===== src/rtl/mac_sched.sv =====
// mac_sched: round-robin scheduler that shares one MAC engine among three
// requesters. A granted requester streams N_TERMS operand pairs to the
// engine and the accumulated result is returned to it with a done pulse.
// A job that is still unfinished TIMEOUT cycles after it starts is aborted,
// and the sticky err flag is set.
//
// Ports:
//   clk, rst            clock, asynchronous active-high reset
//   req[2:0]            per-requester job request (held until done)
//   a0..b2[15:0]        per-requester operand pairs
//   gnt[2:0]            one-hot grant of the active job
//   op_take             granted requester advances to its next operand pair
//   mac_a, mac_b        operands of the granted requester (0 when idle)
//   mac_cs              one-cycle job start to the engine
//   mac_sync            engine sampled mac_a/mac_b
//   mac_rdy             engine idle/finished
//   mac_out[15:0]       engine accumulated result
//   result[15:0]        result of the last completed job
//   done[2:0]           one-cycle completion pulse to the owner
//   busy                scheduler not idle
//   err                 sticky timeout flag
module mac_sched #(
  parameter int N_TERMS = 4,
  parameter int TIMEOUT = 64
) (
  input  logic        clk,
  input  logic        rst,
  input  logic [2:0]  req,
  input  logic [15:0] a0,
  input  logic [15:0] b0,
  input  logic [15:0] a1,
  input  logic [15:0] b1,
  input  logic [15:0] a2,
  input  logic [15:0] b2,
  output logic [2:0]  gnt,
  output logic        op_take,
  output logic [15:0] mac_a,
  output logic [15:0] mac_b,
  output logic        mac_cs,
  input  logic        mac_sync,
  input  logic        mac_rdy,
  input  logic [15:0] mac_out,
  output logic [15:0] result,
  output logic [2:0]  done,
  output logic        busy,
  output logic        err
);

  localparam int TW = $clog2(TIMEOUT + 1);
  localparam int CW = $clog2(N_TERMS + 1);

  typedef enum logic [2:0] {
    IDLE, START, WAIT_BUSY, RUN, WAIT_DONE, DONE, ABORT
  } state_t;

  state_t          state, state_nxt;
  logic [1:0]      ptr;
  logic [CW-1:0]   term_cnt;
  logic [TW-1:0]   to_cnt;
  logic [2:0]      pick;
  logic            to_hit;
  logic            last_term;

  function automatic logic [1:0] rr_idx(input logic [1:0] p, input int unsigned i);
    int unsigned s;
    s = (32'(p) + i) % 3;
    return s[1:0];
  endfunction

  function automatic logic [1:0] ptr_after(input logic [2:0] g);
    if (g[0])      return 2'd1;
    else if (g[1]) return 2'd2;
    else           return 2'd0;
  endfunction

  // First requesting index found starting at ptr, wrapping mod 3.
  always_comb begin
    pick = '0;
    for (int unsigned i = 0; i < 3; i++) begin
      if (pick == '0 && req[rr_idx(ptr, i)])
        pick[rr_idx(ptr, i)] = 1'b1;
    end
  end

  // to_cnt holds the number of active cycles already spent on this job,
  // so the TIMEOUT-th active cycle is the one that diverts to ABORT.
  assign to_hit    = (to_cnt == TW'(TIMEOUT - 1));
  assign last_term = (term_cnt == CW'(N_TERMS - 1));

  always_comb begin
    state_nxt = state;
    mac_cs    = 1'b0;
    op_take   = 1'b0;
    unique case (state)
      IDLE:      if (|req) state_nxt = START;
      START: begin
        mac_cs    = 1'b1;
        state_nxt = to_hit ? ABORT : WAIT_BUSY;
      end
      WAIT_BUSY: begin
        if (to_hit)        state_nxt = ABORT;
        else if (!mac_rdy) state_nxt = RUN;
      end
      RUN: begin
        op_take = mac_sync;
        if (to_hit)                      state_nxt = ABORT;
        else if (mac_sync && last_term)  state_nxt = WAIT_DONE;
      end
      // Completion takes priority over a coincident timeout.
      WAIT_DONE: begin
        if (mac_rdy)     state_nxt = DONE;
        else if (to_hit) state_nxt = ABORT;
      end
      DONE, ABORT:       state_nxt = IDLE;
      default:           state_nxt = IDLE;
    endcase
  end

  always_ff @(posedge clk or posedge rst) begin
    if (rst) begin
      state    <= IDLE;
      gnt      <= '0;
      ptr      <= '0;
      term_cnt <= '0;
      to_cnt   <= '0;
      result   <= '0;
      err      <= 1'b0;
    end else begin
      state <= state_nxt;
      unique case (state)
        IDLE: begin
          term_cnt <= '0;
          to_cnt   <= '0;
          if (|req) gnt <= pick;
        end
        START: begin
          term_cnt <= '0;
          to_cnt   <= TW'(1);
        end
        WAIT_BUSY: to_cnt <= to_cnt + TW'(1);
        RUN: begin
          to_cnt <= to_cnt + TW'(1);
          if (mac_sync) term_cnt <= term_cnt + CW'(1);
        end
        WAIT_DONE: begin
          to_cnt <= to_cnt + TW'(1);
          if (mac_rdy) result <= mac_out;
        end
        DONE: begin
          gnt <= '0;
          ptr <= ptr_after(gnt);
        end
        ABORT: begin
          err <= 1'b1;
          gnt <= '0;
          ptr <= ptr_after(gnt);
        end
        default: ;
      endcase
    end
  end

  always_comb begin
    mac_a = '0;
    mac_b = '0;
    if (gnt[0]) begin
      mac_a = a0;
      mac_b = b0;
    end else if (gnt[1]) begin
      mac_a = a1;
      mac_b = b1;
    end else if (gnt[2]) begin
      mac_a = a2;
      mac_b = b2;
    end
  end

  assign done = (state == DONE) ? gnt : '0;
  assign busy = (state != IDLE);

endmodule

===== config.mk =====
export PLATFORM = ihp-sg13g2
export DESIGN_NAME = mac_sched
export DESIGN_NICKNAME = d
export VERILOG_FILES = /design/src/rtl/mac_sched.sv
export SDC_FILE = /design/constraint.sdc
export NUM_CORES = 1
export LEC_CHECK = 0
export ABC_AREA = 1
export BUFFER_PORTS_ARGS = -buffer_cell sg13g2_buf_1
export CAP_MARGIN = 20
export CORE_MARGIN = 20
export CORE_UTILIZATION = 40
export DETAILED_ROUTE_END_ITERATION = 12
export PLACE_DENSITY = 0.76
export SLEW_MARGIN = 20
export SYNTH_ARGS = -nofsm -noshare
export SYNTH_HDL_FRONTEND = slang
export SYNTH_SLANG_ARGS = --single-unit

===== constraint.sdc =====
create_clock -name clk -period 1.8 [get_ports clk]
set_clock_uncertainty 0.2 [all_clocks]
set_input_delay 0.36 -clock clk [delete_from_list [all_inputs] [get_ports clk]]
set_output_delay 0.36 -clock clk [all_outputs]
set_load 0.02 [all_outputs]

===== ihp-sg13g2_excerpts/config.mk =====
# Excerpt of ihp-sg13g2/config.mk
# The design's config.mk overrides what is set with ?=.
export DONT_USE_CELLS += \
sg13g2_lgcp_1 \
sg13g2_sighold \
sg13g2_slgcp_1 \
sg13g2_dfrbp_2
export CORE_MARGIN ?= 17.5
export PLACE_DENSITY ?= 0.65
export MIN_ROUTING_LAYER    ?= Metal2
export MAX_ROUTING_LAYER    ?= Metal5

===== ihp-sg13g2_excerpts/tech.lef =====
# Excerpt of ihp-sg13g2/lef/sg13g2_tech.lef
LAYER Metal2
  TYPE ROUTING ;
  DIRECTION VERTICAL ;
  PITCH 0.48 ;
  WIDTH 0.20 ;
END Metal2
LAYER Metal3
  TYPE ROUTING ;
  DIRECTION HORIZONTAL ;
  PITCH 0.42 ;
  WIDTH 0.20 ;
END Metal3
LAYER Metal4
  TYPE ROUTING ;
  DIRECTION VERTICAL ;
  PITCH 0.48 ;
  WIDTH 0.20 ;
END Metal4
LAYER Metal5
  TYPE ROUTING ;
  DIRECTION HORIZONTAL ;
  PITCH 0.42 ;
  WIDTH 0.20 ;
END Metal5
# Excerpt of ihp-sg13g2/lef/sg13g2_stdcell.lef
SITE CoreSite
  CLASS CORE ;
  SIZE 0.48 BY 3.78 ;
END CoreSite

===== ihp-sg13g2_excerpts/setRC.tcl =====
# Excerpt of ihp-sg13g2/setRC.tcl
# Resistance in kohm and capacitance in pF, per um of wire. Final timing uses extracted values instead.
set_layer_rc -layer Metal2 -resistance 2.53519E-03 -capacitance 1.69121E-04
set_layer_rc -layer Metal3 -resistance 1.54329E-03 -capacitance 1.82832E-04
set_layer_rc -layer Metal4 -resistance 6.31424E-04 -capacitance 1.66454E-04
set_layer_rc -layer Metal5 -resistance 6.84051E-04 -capacitance 8.57431E-05
set_wire_rc -signal -resistance 2.07259E-03 -capacitance 1.73072E-04
set_wire_rc -clock -resistance 2.48603E-03 -capacitance 1.44812E-04

===== ihp-sg13g2_excerpts/cells.lib =====
/* An excerpt, not the whole library; the values are those that the flow read. Cells: for some kinds
   of gate, the type with the most instances after synthesis. It also covers part of the worst setup
   path after layout. Delay tables are given for some arcs of that path, cut to the rows and columns
   near its slews and loads. Where several tables fit an arc's edges, the slowest sets its delay;
   tables that set no delay on this path are left out. Other cells, attributes and tables are
   omitted. */
/* ihp-sg13g2/lib/sg13g2_stdcell_typ_1p20V_25C.lib */
library (sg13g2_stdcell_typ_1p20V_25C) {
  delay_model : table_lookup;
  capacitive_load_unit (1,pf);
  leakage_power_unit : "1pW";
  time_unit : "1ns";
  voltage_unit : "1V";
  nom_temperature : 25;
  nom_voltage : 1.2;
  operating_conditions (sg13g2_stdcell_typ_1p20V_25C) {
    process : 1;
    temperature : 25;
    voltage : 1.2;
  }
  lu_table_template (TIMING_DELAY_7x7ds1) {
    variable_1 : input_net_transition;
    variable_2 : total_output_net_capacitance;
  }
  cell (sg13g2_a22oi_1) {
    area : 10.8486;
    pin (Y) {
      direction : "output";
      function : "!((A1*A2)+(B1*B2))";
      max_capacitance : 0.3;
      timing () {
        related_pin : "A1";
        timing_sense : negative_unate;
        timing_type : combinational;
        when : "(A2 * B1)";
        cell_fall (TIMING_DELAY_7x7ds1) {
          index_1 ("0.0966, 0.174, 0.3294");
          index_2 ("0.001, 0.0234");
          values ( \
            "0.0760862, 0.181709", \
            "0.0964667, 0.219119", \
            "0.125164, 0.278817" \
          );
        }
      }
    }
    pin (A1) {
      direction : "input";
      capacitance : 0.00310361;
      rise_capacitance : 0.00308057;
      fall_capacitance : 0.00312665;
    }
    pin (A2) {
      direction : "input";
      capacitance : 0.00309569;
      rise_capacitance : 0.00314706;
      fall_capacitance : 0.00304433;
    }
    pin (B1) {
      direction : "input";
      capacitance : 0.00303787;
      rise_capacitance : 0.00317505;
      fall_capacitance : 0.0029007;
    }
    pin (B2) {
      direction : "input";
      capacitance : 0.00301539;
      rise_capacitance : 0.00307879;
      fall_capacitance : 0.002952;
    }
  }
  cell (sg13g2_buf_1) {
    area : 7.2576;
    pin (X) {
      direction : "output";
      function : "A";
      max_capacitance : 0.3;
      timing () {
        related_pin : "A";
        timing_sense : positive_unate;
        timing_type : combinational;
        cell_rise (TIMING_DELAY_7x7ds1) {
          index_1 ("0.0186, 0.0966, 0.174, 0.3294");
          index_2 ("0.0234, 0.039");
          values ( \
            "0.115315, 0.158891", \
            "0.149228, 0.192875", \
            "0.170779, 0.214343", \
            "0.202704, 0.246186" \
          );
        }
      }
    }
    pin (A) {
      direction : "input";
      capacitance : 0.00226339;
      rise_capacitance : 0.00229273;
      fall_capacitance : 0.00223405;
    }
  }
  cell (sg13g2_dfrbpq_1) {
    area : 48.9888;
    cell_leakage_power : 510.516;
    pin (Q) {
      direction : "output";
      function : "IQ";
      max_capacitance : 0.3;
      timing () {
        related_pin : "CLK";
        timing_sense : non_unate;
        timing_type : rising_edge;
        cell_rise (TIMING_DELAY_7x7ds1) {
          index_1 ("0.0186, 0.0966");
          index_2 ("0.001, 0.0234");
          values ( \
            "0.156312, 0.221556", \
            "0.193883, 0.259702" \
          );
        }
      }
    }
    pin (CLK) {
      direction : "input";
      capacitance : 0.00276968;
      rise_capacitance : 0.00296935;
      fall_capacitance : 0.00253673;
    }
    pin (D) {
      direction : "input";
      capacitance : 0.00141962;
      rise_capacitance : 0.00140953;
      fall_capacitance : 0.00142972;
    }
    pin (RESET_B) {
      direction : "input";
      capacitance : 0.00508666;
      rise_capacitance : 0.00509659;
      fall_capacitance : 0.00507838;
    }
    ff (IQ,IQN) {
      clear : "RESET_B'";
      clocked_on : "CLK";
      next_state : "D";
    }
  }
  cell (sg13g2_inv_1) {
    area : 5.4432;
    cell_leakage_power : 63.0032;
    pin (Y) {
      direction : "output";
      function : "!(A)";
      max_capacitance : 0.3;
    }
    pin (A) {
      direction : "input";
      capacitance : 0.00286745;
      rise_capacitance : 0.0029192;
      fall_capacitance : 0.00281571;
    }
  }
  cell (sg13g2_o21ai_1) {
    area : 9.072;
    cell_leakage_power : 126.64;
    pin (Y) {
      direction : "output";
      function : "!((A1+A2)*B1)";
      max_capacitance : 0.3;
      timing () {
        related_pin : "B1";
        timing_sense : negative_unate;
        timing_type : combinational;
        when : "(!A1 * A2)";
        cell_rise (TIMING_DELAY_7x7ds1) {
          index_1 ("0.0186, 0.0966, 0.174");
          index_2 ("0.001, 0.0234, 0.039");
          values ( \
            "0.0262113, 0.103863, 0.156151", \
            "0.049992, 0.147256, 0.200681", \
            "0.0625123, 0.18345, 0.241251" \
          );
        }
      }
    }
    pin (A1) {
      direction : "input";
      capacitance : 0.00337155;
      rise_capacitance : 0.00346418;
      fall_capacitance : 0.00327892;
    }
    pin (A2) {
      direction : "input";
      capacitance : 0.0033406;
      rise_capacitance : 0.00352754;
      fall_capacitance : 0.00315366;
    }
    pin (B1) {
      direction : "input";
      capacitance : 0.00320963;
      rise_capacitance : 0.00329962;
      fall_capacitance : 0.00311964;
    }
  }
}

-- Use of the excerpt's cells after synthesis
- cells by type (cell ; count ; area (um^2)):
    inv_1 ; 54 ; 293.9
    o21ai_1 ; 44 ; 399.2
    dfrbpq_1 ; 35 ; 1714.6
    a22oi_1 ; 35 ; 379.7
    buf_1 ; 11 ; 79.8
    other types (20) ; 120 ; 1201.1
    total ; 299 ; 4068.4

-- Cell delays on the worst setup path of the routed design
Loads are pin plus wire capacitance. Wire resistance can move a delay away from a plain table lookup.
- kind: register -> output
- clock arrival at the launching flip-flop: 0.2114 ns
- arc by arc (cell ; timing arc ; edges ; wire delay to the input (ns) ; input transition (ns) ; fanout ; output load (pF) ; cell delay (ns)):
    dfrbpq_1 ; CLK->Q ; rise->rise ; 0.0000 ; 0.0379 ; 5 ; 0.0206 ; 0.2228
    buf_1 ; A->X ; rise->rise ; 0.0001 ; 0.0908 ; 7 ; 0.0329 ; 0.1732
    buf_1 ; A->X ; rise->rise ; 0.0003 ; 0.1399 ; 8 ; 0.0374 ; 0.1999
    a22oi_1 ; A1->Y ; rise->fall ; 0.0008 ; 0.1580 ; 1 ; 0.0076 ; 0.1275
    o21ai_1 ; B1->Y ; fall->rise ; 0.0001 ; 0.0930 ; 1 ; 0.0031 ; 0.0579
    buf_1 ; A->X ; rise->rise ; 0.0000 ; 0.0742 ; 1 ; 0.0251 ; 0.1441
- arrival time: 1.1384 ns
- required time: 1.2400 ns
- slack: 0.1016 ns

==> results.md <==
* Status: finished, final reports clean
* Router iterations before antenna repair at 4
* Core Rows at 25
* Setup WS pre-CTS at 253 ps
* Startpoint class of the critical path: flop
* Synth top area share at 42.1%
* Setup tns final at 0 ps
* Synth Net Count at 418
* Residual DRC at 0
* DR iter-0 viols at between 100 and 150
* Core region area at 9480 sq um
* CTS tree: built
* Num tapcells at 0
* Ys flop type: dfrbpq_1
* Syn_area_per_cell at 13.6 sq um
* IO Count at 177
* Full die area at 19,800 sq um
* PwrDens at 645 nW/um^2
* H-tree depth at 3
* Setup Fix Bufs, Post-CTS at 0
* First-pass GRT wire length at 18,000 um
* Syn Inst Count at 299
* Kind of critical path: reg2out
* Post-synth design cell area at between 4000 and 5000 sq um
* RSZ-0062 raised after global routing: false
* Netlist cell types at 25
* WL final at around 13,000 um
* Pins over their fanout limit at 0
* Min-delay worst type: reg2reg
* Final period utilization at 94.4%
* Final-stage net count at 613
* Final setup viols at 0
* HPWL Detailed at 11,100 um
* Tot GR Track Use at under 10%
* Slew headroom at 90.2%
* Chip width at between 100 and 150 um
* Routed length per instance at 25.3 um
* PortBufs at around 180
* Max_cap viols at 0
* Clk pin slew, worst setup/hold paths at 40 ps
* Largest net degree at the start of global routing at 9
* Via density at 5.28
* Antenna viol nets, final at 0
* Critical Path End Type: output pin
* IR drop worst, VDD at 5.03 mV
* Vias in the first global route at roughly 2,600
* Synth area leader: dfrbpq_1
* Worst Max-Slew Pin Slew at 247 ps
* Routability cong. at 0.649
* Worst path required time at 1240 ps
* Most common cell after layout, fill and taps aside: buf_1
* P_leak at roughly 270 nW
* Clk Latency, worst-skew pair at 210 ps
* Worst Path Max Fanout at 8
* Vert. Die Dim at 141 um
* #FFs+latches synth at 35
* Vias at between 2,000 and 3,000
* YS warnings at 1
* Critical Path AT at 1140 ps
* Worst r2r path cells at 5
* FMAX at 589 MHz
* Seq/Total Area, Yosys at 42.1%
* Hold path cells at 1
* Num CTS Buffers at 9
* Overflow after GRT at 0
* Final Critical Period at ~1700 ps
* Setup WS post-layout at 102 ps
* Area grow syn2layout at 37.3%
* Commonest non-fill, non-tap cells in the layout: buf_1 (189), inv_1 (59), o21ai_1 (44), a22oi_1 (35), dfrbpq_1 (35)
* Synth area leaders: dfrbpq_1 (42%), o21ai_1 (9.8%), a22oi_1 (9.3%)
* Fraction of layout cells with a size suffix above 1 at between 6 and 7%
* Ant diodes at 0
* Initial Util at a little over two fifths
* Root Buffer: buf_4
* Clock net sink count at 35
* Initial antenna violation count at 0
* Endpoints failing hold at 0
* Final slew viol count at 0
* Clock buffer depth at 2
cell usage after synthesis, drive strengths merged (4+ instances only):
library cell  instances
mux2                 16
dfrbpq               35
nor2b                 4
inv                  57
o21ai                44
nor2                 23
nand3                 9
nor3                 10
a22oi                35
buf                  13
a21oi                 7
nand2                36
worst paths after layout:
| kind | start | to | slack, ps |
|---|---|---|---|
| max in group asynchronous | rst | result[15] | 860 |
| hold reg to reg | err | err | 80 |
| setup / recovery | gnt[0] | mac_a[1] | 100 |
| hold / removal | err | err | 80 |
| setup reg to reg | state[2] | state[1] | 430 |
| min in group asynchronous | rst | to_cnt[3] | 240 |
repair_timing:
item	4_1_cts	5_1_grt
resized for setup	0	5
endpoints found under the hold margin	0	0
setup endpoints to repair	0	24
hold buffers	0	0
flip-flops by register name (all words and copies together), names as in the netlist:
register  cells
err           1
result       16
to_cnt        7
term_cnt      3
ptr           2
state         3
gnt           3
critical path: stages (launching register included):
cell and delay (ps):
dfrbpq_1 220, buf_1 170, buf_1 200, a22oi_1 130, o21ai_1 60, buf_1 140
power breakdown:
group          switching (mW)  internal, mW  total (mW)
Clock                   0.171         0.191       0.363
Sequential              0.135          1.46        1.59
Combinational            1.06         0.584        1.65
layout make-up:
cell class,count,area (sq um)
Timing Repair Buffer,197,1460
Multi-Input combinational cell,194,1940
Fill cell,552,3890
Sequential cell,35,1710
Inverter,57,316
Clock buffer,9,131
Clock inverter,5,27.2
per-layer routing:
metal,routed length [um],GRT usage (%),share of wire (%),vias to the layer above
Metal1,-,-,-,1427
Metal2,5750,18.8,46,1169
Metal3,6730,14.4,53,28
Metal4,118,0,0.94,0
Metal5,0,0,0,-
logic make-up after synthesis:
kind of cell | Yosys count | synth area share [%]
xor gates and xnor gates | 2 | 0.714
muxes | 16 | 7.14
AOI/OAI and AO/OA | 88 | 21.4
buffers and inverters | 70 | 10.3
and+or+nand+nor | 88 | 18.3
DFF | 35 | 42.1
through the flow:
step | hold WS, ps | util, % | cell area, sq um | total power [mW] | cells
after global placement | 71.5 | 57.1 | 5420 | 3.19 | 483
after global routing | 101 | 58.9 | 5590 | 3.81 | 497
final | 79.6 | 58.9 | 5590 | 3.60 | 497
after detailed placement | 73.7 | 57.1 | 5420 | 3.25 | 483
after CTS | 84.4 | 58.8 | 5580 | 3.61 | 497
after floorplan | 76.1 | - | 4070 | 2.64 | 299
Power figures use the tool's default switching activity.
